## src/rtl/mul_pkg.sv

```systemverilog
// Shared micro-op codes and defaults for the pipelined multiplier controller.
package mul_pkg;
   localparam logic [5:0] NOP    = 6'b000_000;
   localparam logic [5:0] MUL    = 6'b001_000;
   localparam logic [5:0] MULH   = 6'b001_001;
   localparam logic [5:0] MULHSU = 6'b001_010;
   localparam logic [5:0] MULHU  = 6'b001_011;

   localparam int S_STG_DFLT = 4;
endpackage

```

## src/rtl/mul_rbuf.sv

```systemverilog
// In-order result buffer: synchronous FIFO with a registered head so writeback
// sees tag/data straight from flops.
module mul_rbuf
   import mul_pkg::*;
#(
   parameter int DEPTH = 8,
   parameter int WIDTH = 37
) (
   input  logic             clk,
   input  logic             rst_n,
   input  logic             push,
   input  logic             pop,
   input  logic             clr,
   input  logic [WIDTH-1:0] din,
   output logic [WIDTH-1:0] head,
   output logic             full,
   output logic             empty
);
   localparam int AW = $clog2(DEPTH);

   logic [WIDTH-1:0] mem [DEPTH];
   logic [AW-1:0]    wr_ptr_reg;
   logic [AW-1:0]    rd_ptr_reg;
   logic [AW:0]      count_reg;
   logic [WIDTH-1:0] head_reg;
   logic             do_push;
   logic             do_pop;

   assign do_push = push & ~clr;
   assign do_pop  = pop & ~clr & ~empty;
   assign full    = (count_reg == (AW+1)'(DEPTH));
   assign empty   = (count_reg == '0);
   assign head    = head_reg;

   always_ff @(posedge clk) begin
      if (do_push) mem[wr_ptr_reg] <= din;
   end

   always_ff @(posedge clk or negedge rst_n) begin
      if (!rst_n) begin
         wr_ptr_reg <= '0;
         rd_ptr_reg <= '0;
         count_reg  <= '0;
         head_reg   <= '0;
      end else if (clr) begin
         wr_ptr_reg <= '0;
         rd_ptr_reg <= '0;
         count_reg  <= '0;
      end else begin
         if (do_push) wr_ptr_reg <= wr_ptr_reg + AW'(1);
         if (do_pop)  rd_ptr_reg <= rd_ptr_reg + AW'(1);
         count_reg <= count_reg + (AW+1)'(do_push) - (AW+1)'(do_pop);
         // New entry bypasses memory when it becomes the head this cycle.
         if (do_push && (empty || (do_pop && count_reg == (AW+1)'(1))))
            head_reg <= din;
         else if (do_pop)
            head_reg <= mem[rd_ptr_reg + AW'(1)];
      end
   end
endmodule

```

## src/rtl/mul_seq_ctrl.sv

```systemverilog
// Issue/writeback controller for the free-running multiplier pipeline: tracks
// valid/tag beside the pipe and buffers results, with credit-based backpressure.
module mul_seq_ctrl
   import mul_pkg::*;
#(
   parameter int W_PD_UOPS  = 6,
   parameter int W_PD_DATA  = 32,
   parameter int W_PD_PDATA = 2*W_PD_DATA,
   parameter int S_STG      = S_STG_DFLT,
   parameter int W_TAG      = 5,
   parameter int D_RBUF     = 8
) (
   input  logic                  clk,
   input  logic                  rst_n,
   input  logic                  ISS_valid,
   output logic                  ISS_ready,
   input  logic [W_PD_UOPS-1:0]  ISS_uops,
   input  logic [W_PD_DATA-1:0]  ISS_rs,
   input  logic [W_PD_DATA-1:0]  ISS_rt,
   input  logic [W_TAG-1:0]      ISS_tag,
   input  logic                  FLUSH,
   output logic [W_PD_UOPS-1:0]  PIP_uops,
   output logic [W_PD_PDATA-1:0] PIP_rs,
   output logic [W_PD_PDATA-1:0] PIP_rt,
   input  logic [W_PD_PDATA-1:0] PIP_rp,
   output logic                  WB_valid,
   input  logic                  WB_ready,
   output logic [W_TAG-1:0]      WB_tag,
   output logic [W_PD_DATA-1:0]  WB_data
);
   localparam int W_ENT  = W_TAG + W_PD_DATA;
   localparam int W_USED = $clog2(D_RBUF + 1);

   logic                          acc;
   logic                          pop;
   logic                          full;
   logic                          empty;
   logic [W_USED-1:0]             used_reg;
   logic [S_STG-1:0]              trk_vld_reg;
   logic [S_STG-1:0]              trk_vld_next;
   logic [S_STG-1:0][W_TAG-1:0]   trk_tag_reg;
   logic [S_STG-1:0][W_TAG-1:0]   trk_tag_next;
   logic [W_ENT-1:0]              head;
   logic                          unused_rp_hi;

   // Credits cover both in-flight and buffered ops, so the buffer cannot overflow.
   assign ISS_ready = (used_reg < W_USED'(D_RBUF)) & ~FLUSH;
   assign acc       = ISS_valid & ISS_ready;
   assign pop       = WB_valid & WB_ready;

   assign PIP_uops = acc ? ISS_uops : NOP;
   assign PIP_rs   = acc ? W_PD_PDATA'(ISS_rs) : '0;
   assign PIP_rt   = acc ? W_PD_PDATA'(ISS_rt) : '0;

   assign trk_vld_next[0] = acc;
   assign trk_tag_next[0] = ISS_tag;

   genvar gi;
   generate
      for (gi = 1; gi < S_STG; gi++) begin : g_trk
         assign trk_vld_next[gi] = trk_vld_reg[gi-1];
         assign trk_tag_next[gi] = trk_tag_reg[gi-1];
      end
   endgenerate

   always_ff @(posedge clk or negedge rst_n) begin
      if (!rst_n) begin
         trk_vld_reg <= '0;
         trk_tag_reg <= '0;
         used_reg    <= '0;
      end else begin
         trk_vld_reg <= FLUSH ? '0 : trk_vld_next;
         trk_tag_reg <= trk_tag_next;
         used_reg    <= FLUSH ? '0 : used_reg + W_USED'(acc) - W_USED'(pop);
      end
   end

   // Half selection happens inside the multiplier; only the low word is meaningful.
   assign unused_rp_hi = ^PIP_rp[W_PD_PDATA-1:W_PD_DATA];

   mul_rbuf #(
      .DEPTH (D_RBUF),
      .WIDTH (W_ENT)
   ) u_rbuf (
      .clk   (clk),
      .rst_n (rst_n),
      .push  (trk_vld_reg[S_STG-1]),
      .pop   (pop),
      .clr   (FLUSH),
      .din   ({trk_tag_reg[S_STG-1], PIP_rp[W_PD_DATA-1:0]}),
      .head  (head),
      .full  (full),
      .empty (empty)
   );

   assign WB_valid = ~empty;
   assign {WB_tag, WB_data} = head;

   a_no_overflow: assert property (@(posedge clk) disable iff (!rst_n)
      !(trk_vld_reg[S_STG-1] && full && !FLUSH));
endmodule

```

## config.mk

```make
export PLATFORM = asap7
export DESIGN_NAME = mul_seq_ctrl
export DESIGN_NICKNAME = d
export VERILOG_FILES = /design/src/rtl/mul_pkg.sv /design/src/rtl/mul_rbuf.sv /design/src/rtl/mul_seq_ctrl.sv
export SDC_FILE = /design/constraint.sdc
export NUM_CORES = 1
export LEC_CHECK = 0
export ABC_AREA = 1
export BUFFER_PORTS_ARGS = -buffer_cell BUFx2_ASAP7_75t_R
export CAP_MARGIN = 10
export CORE_ASPECT_RATIO = 1.5
export CORE_MARGIN = 0.75
export CORE_UTILIZATION = 35
export CORNER = BC
export CTS_CLUSTER_DIAMETER = 10
export CTS_CLUSTER_SIZE = 30
export DETAILED_ROUTE_END_ITERATION = 8
export PLACE_DENSITY = 0.62
export SLEW_MARGIN = 20
export SYNTH_ARGS = -nofsm -noshare
export SYNTH_HDL_FRONTEND = slang
export SYNTH_HIERARCHICAL = 1
export SYNTH_MINIMUM_KEEP_SIZE = 0
export SYNTH_SLANG_ARGS = --single-unit
```

## constraint.sdc

```tcl
# times in ps, capacitances in fF
create_clock -name clk -period 316 [get_ports clk]
set_input_delay 15.8 -clock clk [delete_from_list [all_inputs] [get_ports clk]]
set_output_delay 15.8 -clock clk [all_outputs]
set_load 0.5 [all_outputs]
```

==> flow_summary.yaml, run 1 <==
finish:
  mostFrequentLayoutCells: "BUFx2 (396), NOR2x1 (350), DFFHQNx1 (296), INVx1 (263), OA21x2 (196)"
  antenna-diode-count: 0
  largest_reg_flops: 296
  fill_cells: 3750
  fin_area_um2: 304
  final_common_cell: "BUFx2"
  stdcell_count: 2746
  post-route-util_pct: 39.7
  fin_nets: 2635
  drive_gt1_share_pct: 31.3
  area_growth_pct: 12.2
placement:
  dpl.hpwl_um: 3730
  place_inst: 2549
  portBuffers: 220
  place_congestion: 0.605
  dpl_cell_area_um2: 285
logic_synthesis:
  yosys_warnings: 33
  syn_area_um2: 271
  syn_inst: 2106
  avgSynthCellArea_um2: 0.129
sta:
  setup_tns_ps: 0
  finClkSkew_ps: 6.13
  final-hold-violation-count: 0
  min_period_ps: 287
  final_max_slew_viol_count: 0
  max-slew-margin-rel_pct: 50.7
  setup_violations: 0
  worstMarginPinSlew_ps: 158
  fin_crit_sh_pct: 90.8
  clock.fmax_ghz: 3.48
  rsz0062_at_grt: "false"
setup_path:
  cp_top_family: "simple AND/OR/NAND/NOR gates"
  cp_max_fo: 17
  cp-end-kind: "register"
  crit_arrival_ps: 339
  path_cells: "NAND2x1 -> NOR2x1 -> NOR2x2 -> INVx1 -> NOR2x2 -> OAI21x1 -> INVx2 -> AND2x4 -> BUFx6f -> OAI21x1 -> OAI21x1"
  critical_path_class: "reg -> reg"
  cp.required_ps: 368
  crit_top_cell: "OAI21x1"
  cpPeakStageDelay_ps: 58
  slowest_stage: "DFFASRHQNx1"
  critPathBufInv: 3
  cp-start-kind: "register"
die:
  io_pins: 317
  initial_utilization_pct: 35.4
  core_area_um2: 765
  fp.dieH_um: 35.6
  fp-row-count: 125
  die_area_um2: 861
  die_w_um: 24.2
drt:
  vias: 18146
  wl_um: 5900
  drt.antenna.violating_nets: 0
  dr_wl_m3_um: 3120
  wl_m2_um: 2220
  drtIter0Drc: 222
  viasPerCell: 6.61
  routedWlPerCell_um: 2.15
  dr_wl_m4_um: 420
  route.detailed.drc: 0
  drt_pass1_iterations: 4
flow_run:
  maxCapViolations: 0
pwr:
  leakage_nw: 192
  vdd_drop_max_mv: 4.65
  powerDensity_mw_per_mm2: 12900
clock_tree:
  cts_max_level: 1
  postCtsSetupBuffers: 0
  cts_resized: 0
  cts_buffer_depth: 3
  worstSkewPairLatency_ps: 68
  cts_tree: "built"
  cts_sinks: 371
  cts_inserted_buffers: 17
  clkTransAtPathRegs_ps: 21
  cts_root_buffer: "BUFx8"
global_routing:
  grt_usage_pct: 8.20
  grt_pass1_wl_um: 9140
  grt_pass1_vias: 18006
  grt_overflow_total: 0
  grt_max_degree: 77
min_path:
  hold_class: "in -> reg"
status:
  status: "finished clean"
final cells by class:
| class | count | area (um^2) | share of cell area (%) |
|---|---|---|---|
| tap | 250 | 7.29 | 2.40 |
| sequential | 371 | 115 | 37.8 |
| timing repair buffer | 425 | 32.6 | 10.7 |
| clock buffer | 23 | 5.50 | 1.81 |
| clock inverter | 3 | 0.977 | 0.322 |
| tie | 139 | 6.08 | 2.00 |
| inverter | 271 | 12.1 | 3.97 |
| multi-input combinational | 1264 | 125 | 41.0 |
metrics by stage:
stage	hold slack [ps]	worst slack (ps)	power, mW
floorplan	-1.10	58.2	2.59
global placement	16.9	44.5	2.81
detailed placement	16.9	41.0	2.82
CTS	0.199	33.8	3.96
global route	0.764	17.1	4.04
finish	2.87	29.0	3.93
final timing paths:
check	cells after the start	end	startpoint	slack, ps
worst min register to register	1	trk_tag_reg[16]	trk_tag_next[16]	25
worst max-delay path	11	u_rbuf/head[35]	u_rbuf/count_reg[0]	29
worst min-delay path	5	u_rbuf/mem[1][5]	PIP_rp[5]	3
max in group asynchronous	5	u_rbuf/head[35]	rst_n	267
worst max register to register	11	u_rbuf/head[35]	u_rbuf/count_reg[0]	29
min in group asynchronous	5	u_rbuf/head[7]	rst_n	3
what timing repair did:
action                                  4_1_cts  5_1_grt
endpoints found under the setup margin        0        0
hold endpoints to repair                    335        0
hold buffers                                171        0
metal layers:
layer  vias up  track usage, %
M1        7172               -
M2       10026            17.2
M3         843            18.9
M4         103            1.69
M5           2            1.48
M6           0               0
M7           -               0
worst min-delay path: stages:
cell    delay (ps)
BUFx2           10
BUFx2           12
BUFx2           14
BUFx2           17
OA21x2          17
power by group:
part | leakage [nW] | switching, mW | total [mW] | internal, mW
logic | 135 | 0.365 | 0.764 | 0.398
registers | 51.8 | 0.0884 | 2.04 | 1.95
clock network | 5.94 | 0.624 | 1.12 | 0.496
total | 192 | 1.08 | 3.93 | 2.85
Note: power is estimated with default switching activity, not from simulation.
==> inputs of run 2 (changes only) <==
--- a/config.mk
+++ b/config.mk
@@ -10,12 +10,12 @@
 export CAP_MARGIN = 10
 export CORE_ASPECT_RATIO = 1.5
 export CORE_MARGIN = 0.75
-export CORE_UTILIZATION = 35
+export CORE_UTILIZATION = 50
 export CORNER = BC
 export CTS_CLUSTER_DIAMETER = 10
 export CTS_CLUSTER_SIZE = 30
 export DETAILED_ROUTE_END_ITERATION = 8
-export PLACE_DENSITY = 0.62
+export PLACE_DENSITY = 0.8
 export SLEW_MARGIN = 20
 export SYNTH_ARGS = -nofsm -noshare
 export SYNTH_HDL_FRONTEND = slang
==> flow_summary.yaml, run 2 (same netlist as run 1, synthesis figures left out) <==
placement:
  place_congestion: 0.644
  portBuffers: 220
  dpl_cell_area_um2: 284
  dpl_worst_slack_ps: 42.6
  place_inst: 2513
  dpl.hpwl_um: 3460
global_routing:
  grt_pass1_wl_um: 8830
  grt_max_degree: 77
  grt_overflow_total: 0
  grt_pass1_vias: 18143
  grt_usage_pct: 11.0
min_path:
  hold_class: "in -> reg"
clock_tree:
  cts_sinks: 371
  cts_resized: 0
  clkTransAtPathRegs_ps: 19
  cts_inserted_buffers: 16
  cts_buffer_depth: 3
  hold_buffers: 167
  cts_tree: "built"
  postCtsSetupBuffers: 0
  worstSkewPairLatency_ps: 68
  cts_max_level: 1
  cts_root_buffer: "BUFx8"
sta:
  min_period_ps: 279
  clock.fmax_ghz: 3.58
  setup_violations: 0
  finClkSkew_ps: 7.64
  final_max_slew_viol_count: 0
  final-hold-violation-count: 0
  worstMarginPinSlew_ps: 145
  setup_tns_ps: 0
  setup_ws_ps: 36.7
  fin_crit_sh_pct: 88.4
  max-slew-margin-rel_pct: 54.5
  rsz0062_at_grt: "false"
die:
  die_w_um: 20.5
  fp-row-count: 105
  fp.dieH_um: 30.0
  io_pins: 317
  initial_utilization_pct: 50.4
  die_area_um2: 615
  core_area_um2: 537
setup_path:
  cpPeakStageDelay_ps: 57
  r2r_start: "u_rbuf/count_reg[0]"
  regToRegSetupSlack_ps: 37
  cp.required_ps: 366
  cp-start-kind: "register"
  r2r-end: "u_rbuf/count_reg[1]"
  endpoint: "u_rbuf/count_reg[1]"
  slowest_stage: "DFFASRHQNx1"
  cp_top_family: "simple AND/OR/NAND/NOR gates"
  critPathBufInv: 2
  critical_path_class: "reg -> reg"
  path_cells: "NAND2x1 -> NOR2x1 -> NOR2x2 -> INVx1 -> NOR2x2 -> OAI21x1 -> XOR2x2 -> OR2x2 -> INVx1 -> FAx1 -> NOR2x1"
  cp-end-kind: "register"
  crit_path_start: "u_rbuf/count_reg[0]"
  cp.depth: 11
  crit_arrival_ps: 329
  ff2ff_path_depth: 11
  cp_max_fo: 7
drt:
  routedWlPerCell_um: 2.05
  viasPerCell: 6.73
  drt_pass1_iterations: 4
  wl_um: 5560
  route.detailed.drc: 0
  drt.antenna.violating_nets: 0
  vias: 18220
  drtIter0Drc: 276
finish:
  stdcell_count: 2708
  drive_gt1_share_pct: 31.3
  mostFrequentLayoutCells: "BUFx2 (395), NOR2x1 (350), DFFHQNx1 (296), INVx1 (263), OA21x2 (196)"
  final_common_cell: "BUFx2"
  fin_nets: 2634
  area_growth_pct: 11.8
  largest_reg_flops: 296
  fin_area_um2: 303
  antenna-diode-count: 0
pwr:
  leakage_nw: 193
  total_power_mw: 3.89
  vdd_drop_max_mv: 8.18
  powerDensity_mw_per_mm2: 12800
status:
  status: "finished clean"
flow_run:
  maxCapViolations: 0
==> run 2: cell types whose count changed in the layout (fill, tap and decap cells not counted) <==
cell / change
CKINVDCx16: -1
CKINVDCx10: +1
INVx13: -1
CKINVDCx8: -1
INVx5: +1
BUFx2: -1
BUFx6f: +4
==> run 2: area by class of cell <==
type                            count  area (um^2)
Clock inverter                      2        0.452
Fill cell                        2694          235
Tie cell                          139         6.08
Clock buffer                       26         5.72
Multi-Input combinational cell   1264          125
Tap cell                          210         6.12
Inverter                          271         12.1
Sequential cell                   371          115
Timing Repair Buffer              425         32.9
==> run 2: how the worst min path moves through the flow <==
stage                     startpoint                end  slack, ps  cells past startpoint
after global placement    ISS_tag[2]    trk_tag_next[7]         17                      1
after global routing       PIP_rp[0]   u_rbuf/mem[0][0]        0.5                      5
after floorplan                rst_n   trk_tag_next[10]         -1                      0
final                     PIP_rp[27]  u_rbuf/mem[1][27]          2                      5
after CTS                 PIP_rp[26]  u_rbuf/mem[1][26]          1                      5
after detailed placement  ISS_tag[2]    trk_tag_next[7]         17                      1
==> run 2: worst reg2reg max path: stages (launching register included) <==
cell and delay [ps]:
DFFASRHQNx1 57, NAND2x1 26, NOR2x1 18, NOR2x2 11, INVx1 10, NOR2x2 10, OAI21x1 23, XOR2x2 33
OR2x2 16, INVx1 8, FAx1 39, NOR2x1 11
==> run 2: layer usage <==
metal	GRT usage [%]	wire length (um)	up-vias
M1	-	-	7173
M2	23.1	1910	9873
M3	25.0	2960	1042
M4	2.73	562	130
M5	2.00	129	2
M6	0	1	0
M7	0.0363	0	-
==> run 2: power by group <==
part	total, mW	switching [mW]	internal, mW	leakage, nW
sequential	2.04	0.0894	1.95	51.8
clock	1.09	0.589	0.497	5.71
combinational	0.756	0.362	0.394	136
total	3.89	1.04	2.85	193
==> run 2: per-stage QoR <==
stage	hold slack, ps	util [%]
final	2.45	56.3
after global routing	0.453	56.3
after CTS	1.15	56.3
after detailed placement	16.9	52.9
after global placement	16.9	52.9
after floorplan	-1.10	-
==> inputs of run 3 (changes only) <==
--- a/config.mk
+++ b/config.mk
@@ -9,7 +9,7 @@
 export BUFFER_PORTS_ARGS = -buffer_cell BUFx2_ASAP7_75t_R
 export CAP_MARGIN = 10
 export CORE_ASPECT_RATIO = 1.5
-export CORE_MARGIN = 0.75
+export CORE_MARGIN = 2.5
 export CORE_UTILIZATION = 50
 export CORNER = BC
 export CTS_CLUSTER_DIAMETER = 10
==> constraint.sdc (replaced) <==
# times in ps, capacitances in fF
create_clock -name clk -period 316 [get_ports clk]
set_input_delay 15.8 -clock clk [delete_from_list [all_inputs] [get_ports clk]]
set_output_delay 15.8 -clock clk [all_outputs]
set_load 10 [all_outputs]
==> flow_summary.yaml, run 3 (same netlist as run 1, synthesis figures left out) <==
status:
  status: "finished clean"
setup_path:
  cp-start-kind: "register"
  cp-end-kind: "register"
  critical_path_class: "reg -> reg"
  cp_max_fo: 16
  crit_arrival_ps: 331
  cp.required_ps: 367
drt:
  drt_pass1_iterations: 4
  drtIter0Drc: 190
  wl_um: 5970
  route.detailed.drc: 0
  routedWlPerCell_um: 2.21
  vias: 18295
  wl_m2_um: 2060
  viasPerCell: 6.78
  drt.antenna.violating_nets: 0
  dr_wl_m4_um: 824
  dr_wl_m3_um: 2910
sta:
  final_max_slew_viol_count: 0
  final-hold-violation-count: 0
  setup_ws_ps: 36.2
  fin_crit_sh_pct: 88.6
  setup_tns_ps: 0
  rsz0062_at_grt: "false"
  worstMarginPinSlew_ps: 176
  min_period_ps: 280
  clock.fmax_ghz: 3.57
  max-slew-margin-rel_pct: 44.9
  setup_violations: 0
  finClkSkew_ps: 9.00
global_routing:
  grt_overflow_total: 0
  grt_pass1_wl_um: 9250
  grt_pass1_vias: 17808
  grt_max_degree: 77
  grt_usage_pct: 8.70
placement:
  place_inst: 2504
  dpl.hpwl_um: 3960
  place_congestion: 0.621
  dpl_worst_slack_ps: 41.8
  portBuffers: 220
finish:
  multiInputGateArea_um2: 125
  mostFrequentLayoutCells: "BUFx2 (396), NOR2x1 (350), DFFHQNx1 (296), INVx1 (263), OA21x2 (196)"
  area_growth_pct: 11.8
  fill_cells: 2694
  antenna-diode-count: 0
  final_common_cell: "BUFx2"
  post-route-util_pct: 56.9
  stdcell_count: 2700
  final-seq-area_um2: 115
  drive_gt1_share_pct: 31.1
  largest_reg_flops: 296
  fin_nets: 2630
clock_tree:
  cts_buffer_depth: 3
  cts_root_buffer: "BUFx8"
  cts_inserted_buffers: 16
  cts_sinks: 371
  cts_max_level: 1
  cts_resized: 0
  clkTransAtPathRegs_ps: 19
  cts_tree: "built"
  worstSkewPairLatency_ps: 69
  postCtsSetupBuffers: 0
flow_run:
  maxCapViolations: 0
pwr:
  powerDensity_mw_per_mm2: 14600
  vdd_drop_max_mv: 5.40
  leakage_nw: 193
die:
  fp.dieH_um: 33.5
  die_area_um2: 804
  initial_utilization_pct: 50.9
  fp-row-count: 104
  die_w_um: 24.0
  io_pins: 317
  core_area_um2: 532
min_path:
  hold_class: "in -> reg"
[run 3: through the flow]
step	cell area (um^2)	total power, mW	hold WS, ps
5_1_grt	303	4.53	0.534
2_1_floorplan	277	3.07	-1.10
4_1_cts	302	4.45	0.00132
3_5_place_dp	284	3.31	17.0
3_3_place_gp	284	3.29	17.0
6_report	303	4.43	2.39
[run 3: path summary, 6_finish.rpt]
kind	startpoint	end	slack [ps]	cells past startpoint
worst max-delay path	u_rbuf/count_reg[1]	u_rbuf/head[34]	36	11
worst min-delay path	PIP_rp[6]	u_rbuf/mem[5][6]	2	5
worst max register to register	u_rbuf/count_reg[1]	u_rbuf/head[34]	36	11
worst min register to register	trk_tag_next[9]	trk_tag_next[14]	26	1
max in group asynchronous	rst_n	u_rbuf/head[12]	256	5
min in group asynchronous	rst_n	trk_tag_next[14]	5	5
[run 3: layout make-up]
class                   instances  area share (%)
flip-flops and latches        371            37.9
clock inverters                 1           0.116
well taps                     208            2.00
tie cells                     139            2.01
repair buffers                421            10.7
inverters                     271            3.98
multi-input cells            1264            41.2
clock buffers                  25            2.09
[run 3: critical path: stages, from the launching register on]
cell and delay [ps]:
DFFASRHQNx1 59, NAND2x1 24, NOR2x1 18, NOR2x2 11, INVx1 11, NOR2x2 11
OAI21x1 23, INVx2 13, AND2x4 32, BUFx3 30, OAI21x1 13, OAI21x1 10
[run 3: power breakdown]
part / internal, mW / total, mW / leakage (nW) / switching, mW
combinational: 0.395 / 1.24 / 135 / 0.844
sequential: 1.95 / 2.04 / 51.8 / 0.0885
clock: 0.561 / 1.15 / 6.31 / 0.586
total: 2.91 / 4.43 / 193 / 1.52
[run 3: what timing repair did]
item                                   CTS  global route
hold buffers                           167             3
endpoints found under the hold margin  339             4
setup endpoints to repair                0             0
[run 3: per-layer routing]
layer	track usage, %	share of wire (%)	up-vias
M1	-	-	7163
M2	17.3	35	10016
M3	18.4	49	1003
M4	4.85	14	109
M5	1.63	2.6	4
M6	0	0.20	0
M7	0	0	-
